--- src/rtl/rx_fifo_ctrl_if.sv ---
// Bundle between rcv_block, the rx FIFO controller and the host-side byte consumer.
// Optional RX_ERR_TAG_EN adds rd_ferr, the framing-error tag of the head entry.
interface rx_fifo_ctrl_if #(
   parameter int ADDR_W = 3
);
   // Handshakes: data_ready is a level held by rcv_block until it sees the one-cycle
   // data_read pulse; rd_valid means rd_data is the head byte, and pop consumes it on
   // the rising edge (a pop while rd_valid=0 is ignored).
   logic [7:0]      rx_data;
   logic            data_ready;
   logic            overrun_error;
   logic            framing_error;
   logic            data_read;
   logic            pop;
   logic [7:0]      rd_data;
   logic            rd_valid;
`ifdef RX_ERR_TAG_EN
   logic            rd_ferr;
`endif
   logic            fifo_full;
   logic [ADDR_W:0] fifo_count;
   logic [7:0]      ovr_count;
   logic [7:0]      ferr_count;

   modport master (
`ifdef RX_ERR_TAG_EN
      input  rd_ferr,
`endif
      output rx_data, data_ready, overrun_error, framing_error, pop,
      input  data_read, rd_data, rd_valid, fifo_full, fifo_count, ovr_count, ferr_count
   );

   modport slave (
`ifdef RX_ERR_TAG_EN
      output rd_ferr,
`endif
      input  rx_data, data_ready, overrun_error, framing_error, pop,
      output data_read, rd_data, rd_valid, fifo_full, fifo_count, ovr_count, ferr_count
   );
endinterface

--- src/rtl/rx_fifo_ctrl.sv ---
// Drains rcv_block into a DEPTH-entry FIFO, acknowledges each byte and counts error events.
// Define RX_ERR_TAG_EN to queue framing-error bytes with a tag instead of dropping them.
module rx_fifo_ctrl #(
   parameter int DEPTH  = 8,
   parameter int ADDR_W = 3
) (
   input  logic         clk,
   input  logic         rst,
   rx_fifo_ctrl_if.slave bus,
   output logic [1:0]   state_dbg
);

`ifdef RX_ERR_TAG_EN
   localparam int W = 9;
`else
   localparam int W = 8;
`endif
   localparam logic [ADDR_W:0] FULL_CNT = (ADDR_W + 1)'(DEPTH);

   typedef enum logic [1:0] {IDLE, HOLD, ACK, WAIT} state_t;

   state_t            state;
   logic              data_read_q;
   logic [W-1:0]      mem [DEPTH];
   logic [ADDR_W-1:0] wptr;
   logic [ADDR_W-1:0] rptr;
   logic [ADDR_W:0]   count;
   logic              ovr_prev;
   logic [7:0]        ovr_cnt;
   logic [7:0]        ferr_cnt;

   logic              space;
   logic              capture;
   logic              push;
   logic              pop_eff;

   // A pop on the same edge frees the slot, so a full FIFO can still accept a byte.
   always_comb begin
      space   = (count != FULL_CNT) | bus.pop;
      capture = space & (((state == IDLE) & bus.data_ready) | (state == HOLD));
      pop_eff = bus.pop & (count != '0);
`ifdef RX_ERR_TAG_EN
      push    = capture;
`else
      push    = capture & ~bus.framing_error;
`endif
   end

   always_ff @(posedge clk or posedge rst) begin
      if (rst) begin
         state       <= IDLE;
         data_read_q <= 1'b0;
      end else begin
         data_read_q <= 1'b0;
         case (state)
            IDLE: begin
               if (bus.data_ready) begin
                  if (space) begin
                     state       <= ACK;
                     data_read_q <= 1'b1;
                  end else begin
                     state <= HOLD;
                  end
               end
            end
            HOLD: begin
               if (space) begin
                  state       <= ACK;
                  data_read_q <= 1'b1;
               end
            end
            ACK:  state <= WAIT;
            // Wait for rcv_block to drop data_ready so one byte is never captured twice.
            WAIT: if (!bus.data_ready) state <= IDLE;
            default: state <= IDLE;
         endcase
      end
   end

   always_ff @(posedge clk or posedge rst) begin
      if (rst) begin
         wptr  <= '0;
         rptr  <= '0;
         count <= '0;
      end else begin
         if (push)    wptr <= wptr + 1'b1;
         if (pop_eff) rptr <= rptr + 1'b1;
         case ({push, pop_eff})
            2'b10:   count <= count + 1'b1;
            2'b01:   count <= count - 1'b1;
            default: count <= count;
         endcase
      end
   end

   always_ff @(posedge clk) begin
      if (push) begin
`ifdef RX_ERR_TAG_EN
         mem[wptr] <= {bus.framing_error, bus.rx_data};
`else
         mem[wptr] <= bus.rx_data;
`endif
      end
   end

   always_ff @(posedge clk or posedge rst) begin
      if (rst) begin
         ovr_prev <= 1'b0;
         ovr_cnt  <= '0;
         ferr_cnt <= '0;
      end else begin
         ovr_prev <= bus.overrun_error;
         if (bus.overrun_error && !ovr_prev && ovr_cnt != 8'hFF)
            ovr_cnt <= ovr_cnt + 1'b1;
         if (capture && bus.framing_error && ferr_cnt != 8'hFF)
            ferr_cnt <= ferr_cnt + 1'b1;
      end
   end

   assign bus.data_read  = data_read_q;
   assign bus.rd_data    = mem[rptr][7:0];
`ifdef RX_ERR_TAG_EN
   assign bus.rd_ferr    = mem[rptr][8];
`endif
   assign bus.rd_valid   = (count != '0);
   assign bus.fifo_full  = (count == FULL_CNT);
   assign bus.fifo_count = count;
   assign bus.ovr_count  = ovr_cnt;
   assign bus.ferr_count = ferr_cnt;
   assign state_dbg      = state;

endmodule

--- src/flat_wrapper.sv ---
// flat-port wrapper written by rule: the top's interface ports become plain ports
module rx_fifo_ctrl_flat 
#(
   parameter int DEPTH  = 8,
   parameter int ADDR_W = 3
)
  (clk, rst, state_dbg, bus_rx_data, bus_data_ready, bus_overrun_error, bus_framing_error, bus_pop, bus_data_read, bus_rd_data, bus_rd_valid, bus_fifo_full, bus_fifo_count, bus_ovr_count, bus_ferr_count);
  rx_fifo_ctrl_if #(.ADDR_W(ADDR_W)) bus_i ();
  input  logic clk;
  input  logic rst;
  output logic [1:0] state_dbg;
  input wire logic [$bits(bus_i.rx_data)-1:0] bus_rx_data;
  input wire logic [$bits(bus_i.data_ready)-1:0] bus_data_ready;
  input wire logic [$bits(bus_i.overrun_error)-1:0] bus_overrun_error;
  input wire logic [$bits(bus_i.framing_error)-1:0] bus_framing_error;
  input wire logic [$bits(bus_i.pop)-1:0] bus_pop;
  output wire logic [$bits(bus_i.data_read)-1:0] bus_data_read;
  output wire logic [$bits(bus_i.rd_data)-1:0] bus_rd_data;
  output wire logic [$bits(bus_i.rd_valid)-1:0] bus_rd_valid;
  output wire logic [$bits(bus_i.fifo_full)-1:0] bus_fifo_full;
  output wire logic [$bits(bus_i.fifo_count)-1:0] bus_fifo_count;
  output wire logic [$bits(bus_i.ovr_count)-1:0] bus_ovr_count;
  output wire logic [$bits(bus_i.ferr_count)-1:0] bus_ferr_count;
  assign bus_i.rx_data = bus_rx_data;
  assign bus_i.data_ready = bus_data_ready;
  assign bus_i.overrun_error = bus_overrun_error;
  assign bus_i.framing_error = bus_framing_error;
  assign bus_i.pop = bus_pop;
  assign bus_data_read = bus_i.data_read;
  assign bus_rd_data = bus_i.rd_data;
  assign bus_rd_valid = bus_i.rd_valid;
  assign bus_fifo_full = bus_i.fifo_full;
  assign bus_fifo_count = bus_i.fifo_count;
  assign bus_ovr_count = bus_i.ovr_count;
  assign bus_ferr_count = bus_i.ferr_count;
  rx_fifo_ctrl #(.DEPTH(DEPTH), .ADDR_W(ADDR_W)) u_core (.clk(clk), .rst(rst), .bus(bus_i), .state_dbg(state_dbg));
endmodule
--- config.mk ---
export PLATFORM = asap7
export DESIGN_NAME = rx_fifo_ctrl_flat
export DESIGN_NICKNAME = d
export VERILOG_FILES = /design/src/rtl/rx_fifo_ctrl_if.sv /design/src/rtl/rx_fifo_ctrl.sv /design/src/flat_wrapper.sv
export SDC_FILE = /design/constraint.sdc
export NUM_CORES = 1
export LEC_CHECK = 0
export ABC_AREA = 1
export BUFFER_PORTS_ARGS = -buffer_cell BUFx2_ASAP7_75t_R
export CAP_MARGIN = 20
export CORE_ASPECT_RATIO = 1.25
export CORE_UTILIZATION = 52
export CORNER = TC
export DETAILED_ROUTE_END_ITERATION = 10
export PLACE_DENSITY = 0.84
export SYNTH_ARGS = -nofsm -noshare
export SYNTH_HDL_FRONTEND = slang
export SYNTH_SLANG_ARGS = --single-unit
--- constraint.sdc ---
# times in ps, capacitances in fF
create_clock -name clk -period 490 [get_ports clk]
set_input_delay 98 -clock clk [delete_from_list [all_inputs] [get_ports clk]]
set_output_delay 98 -clock clk [all_outputs]
set_load 3 [all_outputs]
Word level (Yosys, flattened, before mapping) --
Memories as Yosys holds them, arrays and structs flattened. Index checks and enable logic that the tools add are counted.
Operators by class: $add $sub $neg 6, muxes and demuxes 11, bitwise gates (word level) 7, reduce and logical (&&, ||, !) cells 9, equality and inequality tests 12
Operators with widths (count):
- $add A8 B1 Y8 const B | 2
- $ne A8 B8 Y1 const B | 2
- $mux W2 | 4
- $pmux W2 S4 | 1
- $pmux W4 S2 | 1
- $add A3 B1 Y3 const B | 2
- $eq A2 B2 Y1 const B | 3
- $add A4 B1 Y4 const B | 1
- $and A1 B1 Y1 | 4
- $eq A2 B1 Y1 const B | 2
- $eq A4 B4 Y1 const B | 1
- $logic_and A1 B1 Y1 | 4
- $mux W1 | 4
- $ne A2 B2 Y1 const B | 2
- $ne A4 B4 Y1 const B | 1
- $reduce_bool A4 Y1 | 1
- $sub A4 B1 Y4 const B | 1
- $reduce_and A3 Y1 | 1
- $logic_not A2 Y1 | 1
- $ne A2 B1 Y1 const B | 1
- $or A1 B1 Y1 | 2
- $pmux W1 S2 | 1
- $reduce_bool A2 Y1 | 1
- $logic_not A1 Y1 | 1
- $not A1 Y1 | 1
Word-level totals: logic and storage cells 54, input bits 14, register bits after elaboration 30, output and inout bits 33, memories 1, bits in writable memories 64
Memory list:
- u_core.mem | depth 8, width 8, rd ports 1, clocked after memory_dff 0, wr ports 1, RTL line rx_fifo_ctrl.sv:24 | logic [W-1:0] mem [DEPTH];

Longest topological paths before layout --
Gate-level depths: netlist of the first run.
depth in word-level cells 7, gate-level depth with buffers 12, mapped depth without buffers 12

Least setup slack after synthesis of the first run --
No wires, ideal clock.
path kind register -> register, from reg u_core.count[2] (netlist: u_core.bus.fifo_count[2]), to reg u_core.count[2] (netlist: u_core.bus.fifo_count[2]), path buffers 0, stages on the path, launching flop included 12, arrival 326.9 ps, setup slack 139.8 ps, setup time 23.3 ps, clock period less this slack 350.2 ps, required time 466.7 ps, cells stage by stage DFFASRHQNx1 -> INVx2 -> NOR2x1 -> AOI21x1 -> OAI21x1 -> INVx1 -> FAx1 -> INVx1 -> AOI21x1 -> INVx1 -> AOI21x1 -> NOR2x1
Between the ends: word-level cells in the longest chain between the ends 6, elaborated cells between the ends (all ways) 12, those cells by class add/sub (2); eq/ne (3); mux (1); bitwise (4); reduce/logical (2)
Ends and longest elaborated chain:
- start: declaration | RTL line rx_fifo_ctrl.sv:27 | logic [ADDR_W:0] count;
- start signal: assignment | RTL line rx_fifo_ctrl.sv:89 | 2'b10: count <= count + 1'b1;
- start signal: assignment | RTL line rx_fifo_ctrl.sv:90 | 2'b01: count <= count - 1'b1;
- start signal: assignment | RTL line rx_fifo_ctrl.sv:91 | default: count <= count;
- $ne A4 B4 Y1 | RTL line rx_fifo_ctrl.sv:39 | space = (count != FULL_CNT) | bus.pop;
- $or A1 B1 Y1 | RTL line rx_fifo_ctrl.sv:39
- $and A1 B1 Y1 | RTL line rx_fifo_ctrl.sv:40 | capture = space & (((state == IDLE) & bus.data_ready) | (state == HOLD));
- $and A1 B1 Y1 | RTL line rx_fifo_ctrl.sv:45 | push = capture & ~bus.framing_error;
- $eq A2 B1 Y1 or $eq A2 B2 Y1 (tied branches) | RTL line rx_fifo_ctrl.sv:88 | case ({push, pop_eff})
- $pmux W4 S2 or $reduce_bool A2 Y1 (tied branches)
Parallel ways exist; a longest one is shown, timed or not. A chain may end at the register's enable or synchronous reset.

Worst setup path after layout of the first run --
from reg u_core.rptr[0], to out bus_rd_data[4]
Between the ends: word-level cells in the longest chain between the ends 1
Ends and longest elaborated chain:
- start: declaration | RTL line rx_fifo_ctrl.sv:26 | logic [ADDR_W-1:0] rptr;
- start signal: assignment | RTL line rx_fifo_ctrl.sv:87 | if (pop_eff) rptr <= rptr + 1'b1;
- $mem_v2 Z8 W8
- end: declaration | RTL line flat_wrapper.sv:18 | output wire logic [$bits(bus_i.rd_data)-1:0] bus_rd_data;
Every way passes these cells.

==> results.md, run 1 <==
- Post-synthesis cell type count: 25
- Via count: 5104
- Detailed placer's ending HPWL: 926 um
- CP Capture Type: output port
- RePlAce Congestion: 0.546
- Nets: 651
- Min-delay worst type: primary input to register
- CTS sink count: 94
- MaxCap Viol Count: 0
- Avg Inst Size Synth: 0.130 um^2
- Pins Over Slew Limit: 0
- Max FO, Critical Path: 26
- Antenna cells: 0
- Post-route setup TNS: 0 ps
- Pre-antenna DRT Iters: 4
- Slew @ Worst Pin: 257 ps
- Final ANT Viol Nets: 0
- Switch share: 39.9%
- Die Ht: 15.5 um
- Final-layout fill cell count: 766
- Postcts setup bufs: 0
- Startpoint Class: register
- Largest net degree at the start of global routing: 35
- RSZ-0062 raised after global routing: no
- Status: completed
- Max VDD drop: 6980 uV
- Core Box Area: 141 um^2
- Port Buffers: 46
- Pwr dens: 16600 nW/um^2
- Crit-path cells: INVx1 > BUFx3 > AO21x1 > AO21x1 > AO21x1 > NAND2x1 > BUFx2
- Most used DFF post-synth: DFFHQNx1
- Tot GR Track Use: 8.54%
- IO Pins: 47
- CP required: 392 ps
- Max Clock Skew: 4.57 ps
- Post-CTS Hold Buffers: 0
- Layout cell share with drive strength beyond 1: 24.5%
- Die Wd: 12.8 um
- Vias per inst: 6.91
- Global-route wire length before repair: 2.23 mm
- Grt ovf: 0
- # DRC: 0
- Peak Freq: 2270 MHz
- Sequential power share: 35.2%
- Tcrit/Tclk final: 89.8%
- CTS Buf Count: 9
- Starting Density: 53.3%
- Reg clk slew, reported paths: 28 ps
- Clk root buf: BUFx4
- CTS Buffer Depth: 2
- Syn Inst Count: 580
- Yosys reg bits: 94
- Synth Cell Area: 75.4 um^2
- Post-CTS Resized: 0
- Final Routed Wirelength: 1.39 mm
- Hold Path Depth: 1
- Wire per inst: 1.88 um
- Clock latency at the later pin of the worst-skew pair: 66 ps
- Area growth, synth to finish: 9.45%
- Most numerous cell on the critical path: AO21x1
- Switching power: 0.548 mW
- CP Class: register to output port
- Vias in the first global route: 4787
- CTS tree: done
- Final Util: 58.3%
- CP Data Arrival Time: 342 ps
- Synth async-reset ratio: 31.9%
- Hold Fails Final Rpt: 0
- Power share of the clock group: 12.5%
- Slowest CP cell: DFFASRHQNx1
- Cell Int Power: 0.826 mW
- Fin crit period: 440 ps
- Row Count: 49
- DR iter-0 viols: 143
- Die area: 197 um^2
- Worst rel slew slack: 19.5%
- Worst r2r path cells: 7
- H-tree levels: 3
- Worst path max stage delay: 63 ps
- Synth Warn #: 1
- # setup viols final: 0
- Post-synthesis sequential area ratio: 39.8%
- Combinational Power Share: 52.3%
- Leak: 60.0 nW
==> sequential cells by signal (all words and copies together), names as in the netlist <==
name,count
u_core.wptr,3
u_core.bus.data_read,1
u_core.mem,64
u_core.bus.fifo_count,4
u_core.state_dbg,2
u_core.bus.ovr_count,8
u_core.bus.ferr_count,8
u_core.rptr,3
u_core.ovr_prev,1
==> per-stage QoR <==
stage | area (um^2) | total power [mW] | hold WS (ps) | setup slack (ps) | instances
after CTS | 82.5 | 1.37 | 29.9 | 47.7 | 739
final | 82.5 | 1.37 | 32.1 | 50.0 | 739
after detailed placement | 80.1 | 1.21 | 57.1 | 118 | 723
after floorplan | 76.7 | 1.12 | 54.9 | 140 | 609
after global placement | 80.1 | 1.20 | 56.4 | 124 | 723
after global routing | 82.5 | 1.42 | 28.2 | 35.2 | 739
==> metal layers <==
metal	GRT usage [%]	share of wire, %	vias to the layer above	routed length [um]
M1	-	-	1977	-
M2	18.5	34	2775	466
M3	18.6	54	309	757
M4	1.55	8.8	43	123
M5	2.68	3.1	0	43
M6	0	0	0	0
M7	0	0	-	0
==> synth_stat cells (2+ instances only) <==
library cell  number  area, um^2
BUFx6f             6       0.875
OR3x1             64        5.60
AO21x2            29        2.96
DFFASRHQNx1       30        11.4
AOI21x1           10        1.17
INVx1             54        2.36
NAND2x2           31        4.52
NOR2x2             4       0.583
NAND2x1           66        5.77
XOR2x2            20        3.21
AND3x1             4       0.350
NAND3x1            2       0.321
OAI21x1           16        1.87
DFFHQNx1          64        18.7
BUFx2             27        1.97
NOR2x1            21        1.84
AND2x2             5       0.437
AO21x1           120        10.5
==> worst max-delay path, delay by kind of cell (launching register included) <==
kind / cells / cell delay [ps]
AOI/OAI and AO/OA: 3 / 82
buffers and inverters: 3 / 110
DFF: 1 / 63
and+or+nand+nor: 1 / 17
==> layout make-up <==
class	count	area [um^2]	area share [%]
Clock buffer	14	2.23	2.70
Sequential cell	94	30.0	36.4
Clock inverter	2	0.175	0.212
Inverter	56	2.57	3.11
Timing Repair Buffer	50	3.70	4.49
Tie cell	30	1.31	1.59
Tap cell	98	2.86	3.46
Multi-Input combinational cell	395	39.7	48.0
==> power by group through the flow <==
| stage | clock (mW) | combinational (mW) | sequential [mW] |
|---|---|---|---|
| floorplan | 0 | 0.645 | 0.476 |
| global placement | 0 | 0.706 | 0.491 |
| detailed placement | 0 | 0.716 | 0.495 |
| CTS | 0.172 | 0.719 | 0.484 |
| global route | 0.177 | 0.748 | 0.491 |
| finish | 0.172 | 0.718 | 0.484 |
==> worst paths after layout <==
| check | from | to | slack (ps) |
|---|---|---|---|
| worst min-delay path | bus_overrun_error | u_core.ovr_prev | 32 |
| worst min register to register | u_core.bus.ferr_count[4] | u_core.bus.ferr_count[4] | 56 |
| max in group asynchronous | rst | u_core.bus.fifo_count[0] | 354 |
| worst max register to register | u_core.bus.fifo_count[3] | u_core.mem[6][6] | 116 |
| min in group asynchronous | rst | u_core.bus.ovr_count[7] | 95 |
| worst max-delay path | u_core.rptr[0] | bus_rd_data[4] | 50 |
==> layout by cell type (no fill, tap or decap), drive strengths merged <==
cell type / netlist / final
AND2: 5 / 5
AND3: 4 / 4
AO21: 149 / 149
AOI21: 10 / 10
BUF: 34 / 64
DFFASRHQN: 30 / 30
DFFHQN: 64 / 64
FA: 1 / 1
INV: 56 / 58
NAND2: 97 / 97
NAND3: 2 / 2
NOR2: 25 / 25
NOR3: 1 / 1
OAI21: 16 / 16
OR3: 64 / 64
TIEHI: 1 / 30
XOR2: 21 / 21
==> cells by family after synthesis <==
group                      Yosys count  synth area share (%)
and+or+nand+nor                    198                  26.0
buffers and inverters               90                  7.52
other                                1                0.0580
DFF                                 94                  39.8
adders and majority gates            1                 0.271
xor gates and xnor gates            21                  4.49
AOI/OAI and AO/OA                  175                  21.9
Power figures use the tool's default switching activity.
==> inputs of run 2 (changes only) <==
--- a/config.mk
+++ b/config.mk
@@ -8,7 +8,7 @@
 export ABC_AREA = 1
 export BUFFER_PORTS_ARGS = -buffer_cell BUFx2_ASAP7_75t_R
 export CAP_MARGIN = 20
-export CORE_ASPECT_RATIO = 1.25
+export CORE_ASPECT_RATIO = 1.2
 export CORE_UTILIZATION = 52
 export CORNER = TC
 export DETAILED_ROUTE_END_ITERATION = 10
==> run 2 against run 1 <==
First-iteration DRC count fell by 45%; clock-buffer cell count down 1; non-clock buffer count decreased by 1; power is 0.88% lower; utilization decreased by 0.51 points; combinational power barely moved; sequential share of layout area rose by 0.16 points; design area shrank 0.44%; register-to-register slack got worse by 7 ps; worst setup slack improved by 3.9 ps; critical path depth is the same; sequential power about the same.
==> results.md, run 2 (synthesis results as in run 1) <==
- Postcts setup bufs: 0
- CTS Buf Count: 9
- Max VDD drop: 5410 uV
- Die Wd: 13.0 um
- Worst rel slew slack: 15.5%
- Post-CTS Hold Buffers: 0
- Most frequent cells in the layout: AO21x1, NAND2x1, OR3x1, DFFHQNx1, INVx1
- Worst path max stage delay: 64 ps
- Total placed cells including tap cells: 720
- Max reg flops: 64
- IO Pins: 47
- Hold WS: 30.2 ps
- Biggest register: u_core.mem
- # DRC: 0
- Pre-CTS WS: 117 ps
- CP Class: register to output port
- Die area: 197 um^2
- Final Routed Wirelength: 1.42 mm
- CTS tree: done
- Tot GR Track Use: 8.98%
- Fin crit period: 436 ps
- Slew @ Worst Pin: 270 ps
- CTS Buffer Depth: 2
- Bufs and invs on worst path: 3
- DR iter-0 viols: 79
- Most numerous cell on the critical path: AO21x1
- Clock latency at the later pin of the worst-skew pair: 66 ps
- Die Ht: 15.2 um
- Most common cell after layout, fill and taps aside: AO21x1
- Port Buffers: 46
- Final ANT Viol Nets: 0
- Area growth, synth to finish: 8.97%
- CP Capture Type: output port
- # setup viols final: 0
- RePlAce Congestion: 0.555
- Post-route setup TNS: 0 ps
- Vias per inst: 6.95
- Clk root buf: BUFx4
- Pins Over Slew Limit: 0
- Global-route wire length before repair: 2.29 mm
- Reg clk slew, reported paths: 29 ps
- Status: completed
- MaxCap Viol Count: 0
- Pre-antenna DRT Iters: 4
- Via count: 5114
- Pwr dens: 16600 nW/um^2
- Crit-path cells: INVx1 > BUFx6f > AO21x1 > AO21x1 > AO21x1 > NAND2x1 > BUFx2
- Leak: 59.5 nW
- Nets: 650
- Tcrit/Tclk final: 89.0%
- Max FO, Critical Path: 22
- Slowest CP cell: DFFASRHQNx1
- Startpoint Class: register
- CTS sink count: 94
- CP required: 392 ps
- Max Clock Skew: 4.40 ps
- Total power: 1.36 mW
- Grt ovf: 0
- Peak Freq: 2290 MHz
- Layout cell share with drive strength beyond 1: 24.4%
- Design Area, Final: 82.2 um^2
- Largest net degree at the start of global routing: 35
- Placed inst area: 80.0 um^2
- Fin worst setup slack: 53.9 ps
- Min-delay worst type: primary input to register
- Post-route insts no fill: 736
- H-tree levels: 3
- Core Box Area: 142 um^2
- Row Count: 48
- Wire per inst: 1.93 um
- Starting Density: 53.1%
- Post-CTS Resized: 0
- CP Data Arrival Time: 338 ps
- RSZ-0062 raised after global routing: no
- Cell family with most CP delay: buffers and inverters
- Hold Fails Final Rpt: 0
- Vias in the first global route: 4984
- Antenna cells: 0
- Final Util: 57.8%
- Detailed placer's ending HPWL: 929 um
run 2: cell count changes in the layout (fill, tap and decap cells not counted):
cell / delta
BUFx6f: +1
BUFx3: -2
BUFx24: -1
INVx3: +1
BUFx10: +1
BUFx4f: -1
run 2: report_power, final:
part | internal [mW] | switching [mW] | leakage (nW)
clock network | 0.0771 | 0.0785 | 2.82
registers | 0.405 | 0.0793 | 19.7
logic | 0.330 | 0.391 | 37.0
run 2: routing by layer:
layer	part of all wire, %	wire, um	vias to the layer above	GRT usage, %
M7	0	0	-	0
M5	2.9	41	0	2.51
M2	32	451	2781	18.3
M1	-	-	1975	-
M4	10	142	47	1.76
M3	55	785	311	20.5
M6	0	0	0	0
run 2: worst register-to-register path, stage by stage, from the launching register on:
cell         delay, ps
DFFASRHQNx1        101
NOR2x1              30
NAND2x1             23
OAI21x1             18
NOR2x1              24
NAND2x1             81
OR3x1               80
NAND2x2             13
run 2: worst paths after layout:
check                                               from                       end  slack (ps)  cells past startpoint
worst min-delay path                   bus_overrun_error           u_core.ovr_prev          30                      1
min in group asynchronous                            rst   u_core.bus.ovr_count[2]          98                      2
worst max register to register  u_core.bus.fifo_count[3]          u_core.mem[7][0]         109                      7
worst min register to register  u_core.bus.ferr_count[2]  u_core.bus.ferr_count[2]          56                      1
worst max-delay path                      u_core.rptr[0]            bus_rd_data[3]          54                      7
max in group asynchronous                            rst  u_core.bus.fifo_count[0]         347                      2
run 2: cell type report:
type	count	area, um^2
inverter	56	2.57
multi-input combinational	395	39.7
fill	722	59.9
tie	30	1.31
clock inverter	3	0.248
timing repair buffer	49	3.67
tap	96	2.80
clock buffer	13	1.88
sequential	94	30.0
==> inputs of run 3 (changes only) <==
==> constraint.sdc (replaced) <==
# times in ps, capacitances in fF
create_clock -name clk -period 420 [get_ports clk]
set_input_delay 84 -clock clk [delete_from_list [all_inputs] [get_ports clk]]
set_output_delay 84 -clock clk [all_outputs]
set_load 3 [all_outputs]
==> run 3 against run 2 <==
Final cell count grew 0.95%; power is 18% higher; routed wire length increased by 1.6%; clock power is 19% higher; clock skew up 0.59 ps; largest power group unchanged; via count grew 1.3%; sequential power is 16% higher; die area stayed put; non-clock buffer count increased by 7; flip-flop and latch count unchanged.
==> results.md, run 3 (synthesis results as in run 1) <==
- # DRC: 0
- Vias in the first global route: 4974
- Die Ht: 15.2 um
- Pre-CTS WS: 70.9 ps
- Wire per inst: 1.94 um
- CP Capture Type: output port
- Clock latency at the later pin of the worst-skew pair: 67 ps
- Design Area, Final: 82.8 um^2
- Detailed placer's ending HPWL: 961 um
- Final-layout fill cell count: 730
- Worst path max stage delay: 62 ps
- Status: completed
- Global-route wire length before repair: 2.33 mm
- Post-CTS Hold Buffers: 0
- Pre-antenna DRT Iters: 4
- Die area: 197 um^2
- Nets: 657
- Slowest CP cell: DFFASRHQNx1
- Biggest register: u_core.mem
- Clk root buf: BUFx4
- Area growth, synth to finish: 9.86%
- Post-route setup TNS: 0 ps
- Most frequent cells in the layout: AO21x1, NAND2x1, OR3x1, DFFHQNx1, INVx1
- RSZ-0062 raised after global routing: no
- Antenna cells: 0
- Placed inst area: 80.7 um^2
- CTS sink count: 94
- Grt ovf: 0
- Total power: 1.61 mW
- Final Routed Wirelength: 1.44 mm
- Cell family with most CP delay: compound AO/OA/AOI/OAI gates
- CTS tree: done
- Most numerous cell on the critical path: AO21x1
- Final ANT Viol Nets: 0
- Fin worst setup slack: 26.4 ps
- Largest net degree at the start of global routing: 35
- Startpoint Class: register
- Fin crit period: 394 ps
- Tcrit/Tclk final: 93.7%
- Min-delay worst type: primary input to register
- Bufs and invs on worst path: 2
- CTS Buf Count: 9
- Reg clk slew, reported paths: 28 ps
- Vias per inst: 6.97
- Most common cell after layout, fill and taps aside: AO21x1
- DR iter-0 viols: 102
- Hold Fails Final Rpt: 0
- Crit-path cells: INVx1 > AO21x1 > AO21x1 > AO21x1 > NAND2x1 > BUFx2
- Max VDD drop: 7820 uV
- RePlAce Congestion: 0.561
- Max FO, Critical Path: 16
- Layout cell share with drive strength beyond 1: 25.2%
- Multi-input logic area: 39.7 um^2
- Post-CTS Resized: 0
- # setup viols final: 0
- Slew @ Worst Pin: 262 ps
- CP required: 336 ps
- Pwr dens: 19400 nW/um^2
- Starting Density: 53.1%
- H-tree levels: 3
- Tot GR Track Use: 9.11%
- Worst rel slew slack: 18.2%
- CP Class: register to output port
- Postcts setup bufs: 0
- Peak Freq: 2540 MHz
- Max reg flops: 64
- Row Count: 48
- Die Wd: 13.0 um
- Port Buffers: 46
- CTS Buffer Depth: 2
- Via count: 5179
- Core Box Area: 142 um^2
- Max Clock Skew: 4.99 ps
- Pins Over Slew Limit: 0
- IO Pins: 47
- Leak: 60.5 nW
- CP Data Arrival Time: 310 ps
- Final Util: 58.3%
- MaxCap Viol Count: 0
- Register area: 30.0 um^2
run 3: final timing paths:
check | slack, ps | end | start | cells after the start
max in group asynchronous | 295 | u_core.state_dbg[0] | rst | 2
min reg2reg | 56 | u_core.bus.ferr_count[2] | u_core.bus.ferr_count[2] | 1
max reg2reg | 67 | u_core.mem[4][7] | u_core.bus.fifo_count[3] | 8
max | 26 | bus_rd_data[2] | u_core.rptr[1] | 6
min in group asynchronous | 81 | u_core.bus.ovr_count[3] | rst | 2
min | 16 | u_core.ovr_prev | bus_overrun_error | 1
run 3: layout make-up:
type                       instances  share of cell area (%)
clock buffer                      14                    2.41
clock inverter                     2                   0.229
inverter                          56                    3.10
multi-input combinational        395                    47.9
sequential                        94                    36.3
tap                               96                    3.38
tie                               30                    1.58
timing repair buffer              56                    5.17
run 3: report_power, final:
part           internal (mW)  leakage, nW  switching [mW]
logic                  0.392         38.0           0.466
clock network         0.0935         2.91          0.0911
registers              0.473         19.7          0.0890
total                  0.959         60.5           0.646
run 3: stage by stage:
stage | instances | hold slack (ps)
detailed placement | 727 | 56.6
global route | 743 | 12.3
floorplan | 609 | 54.9
global placement | 727 | 56.9
CTS | 743 | 14.9
finish | 743 | 16.0
run 3: layer usage:
metal / GRT usage [%] / vias to the layer above / wire length [um]
M1: - / 1989 / -
M5: 2.76 / 0 / 46
M4: 1.93 / 54 / 137
M6: 0 / 0 / 0
M2: 18.6 / 2812 / 461
M3: 20.6 / 324 / 796
M7: 0 / - / 0
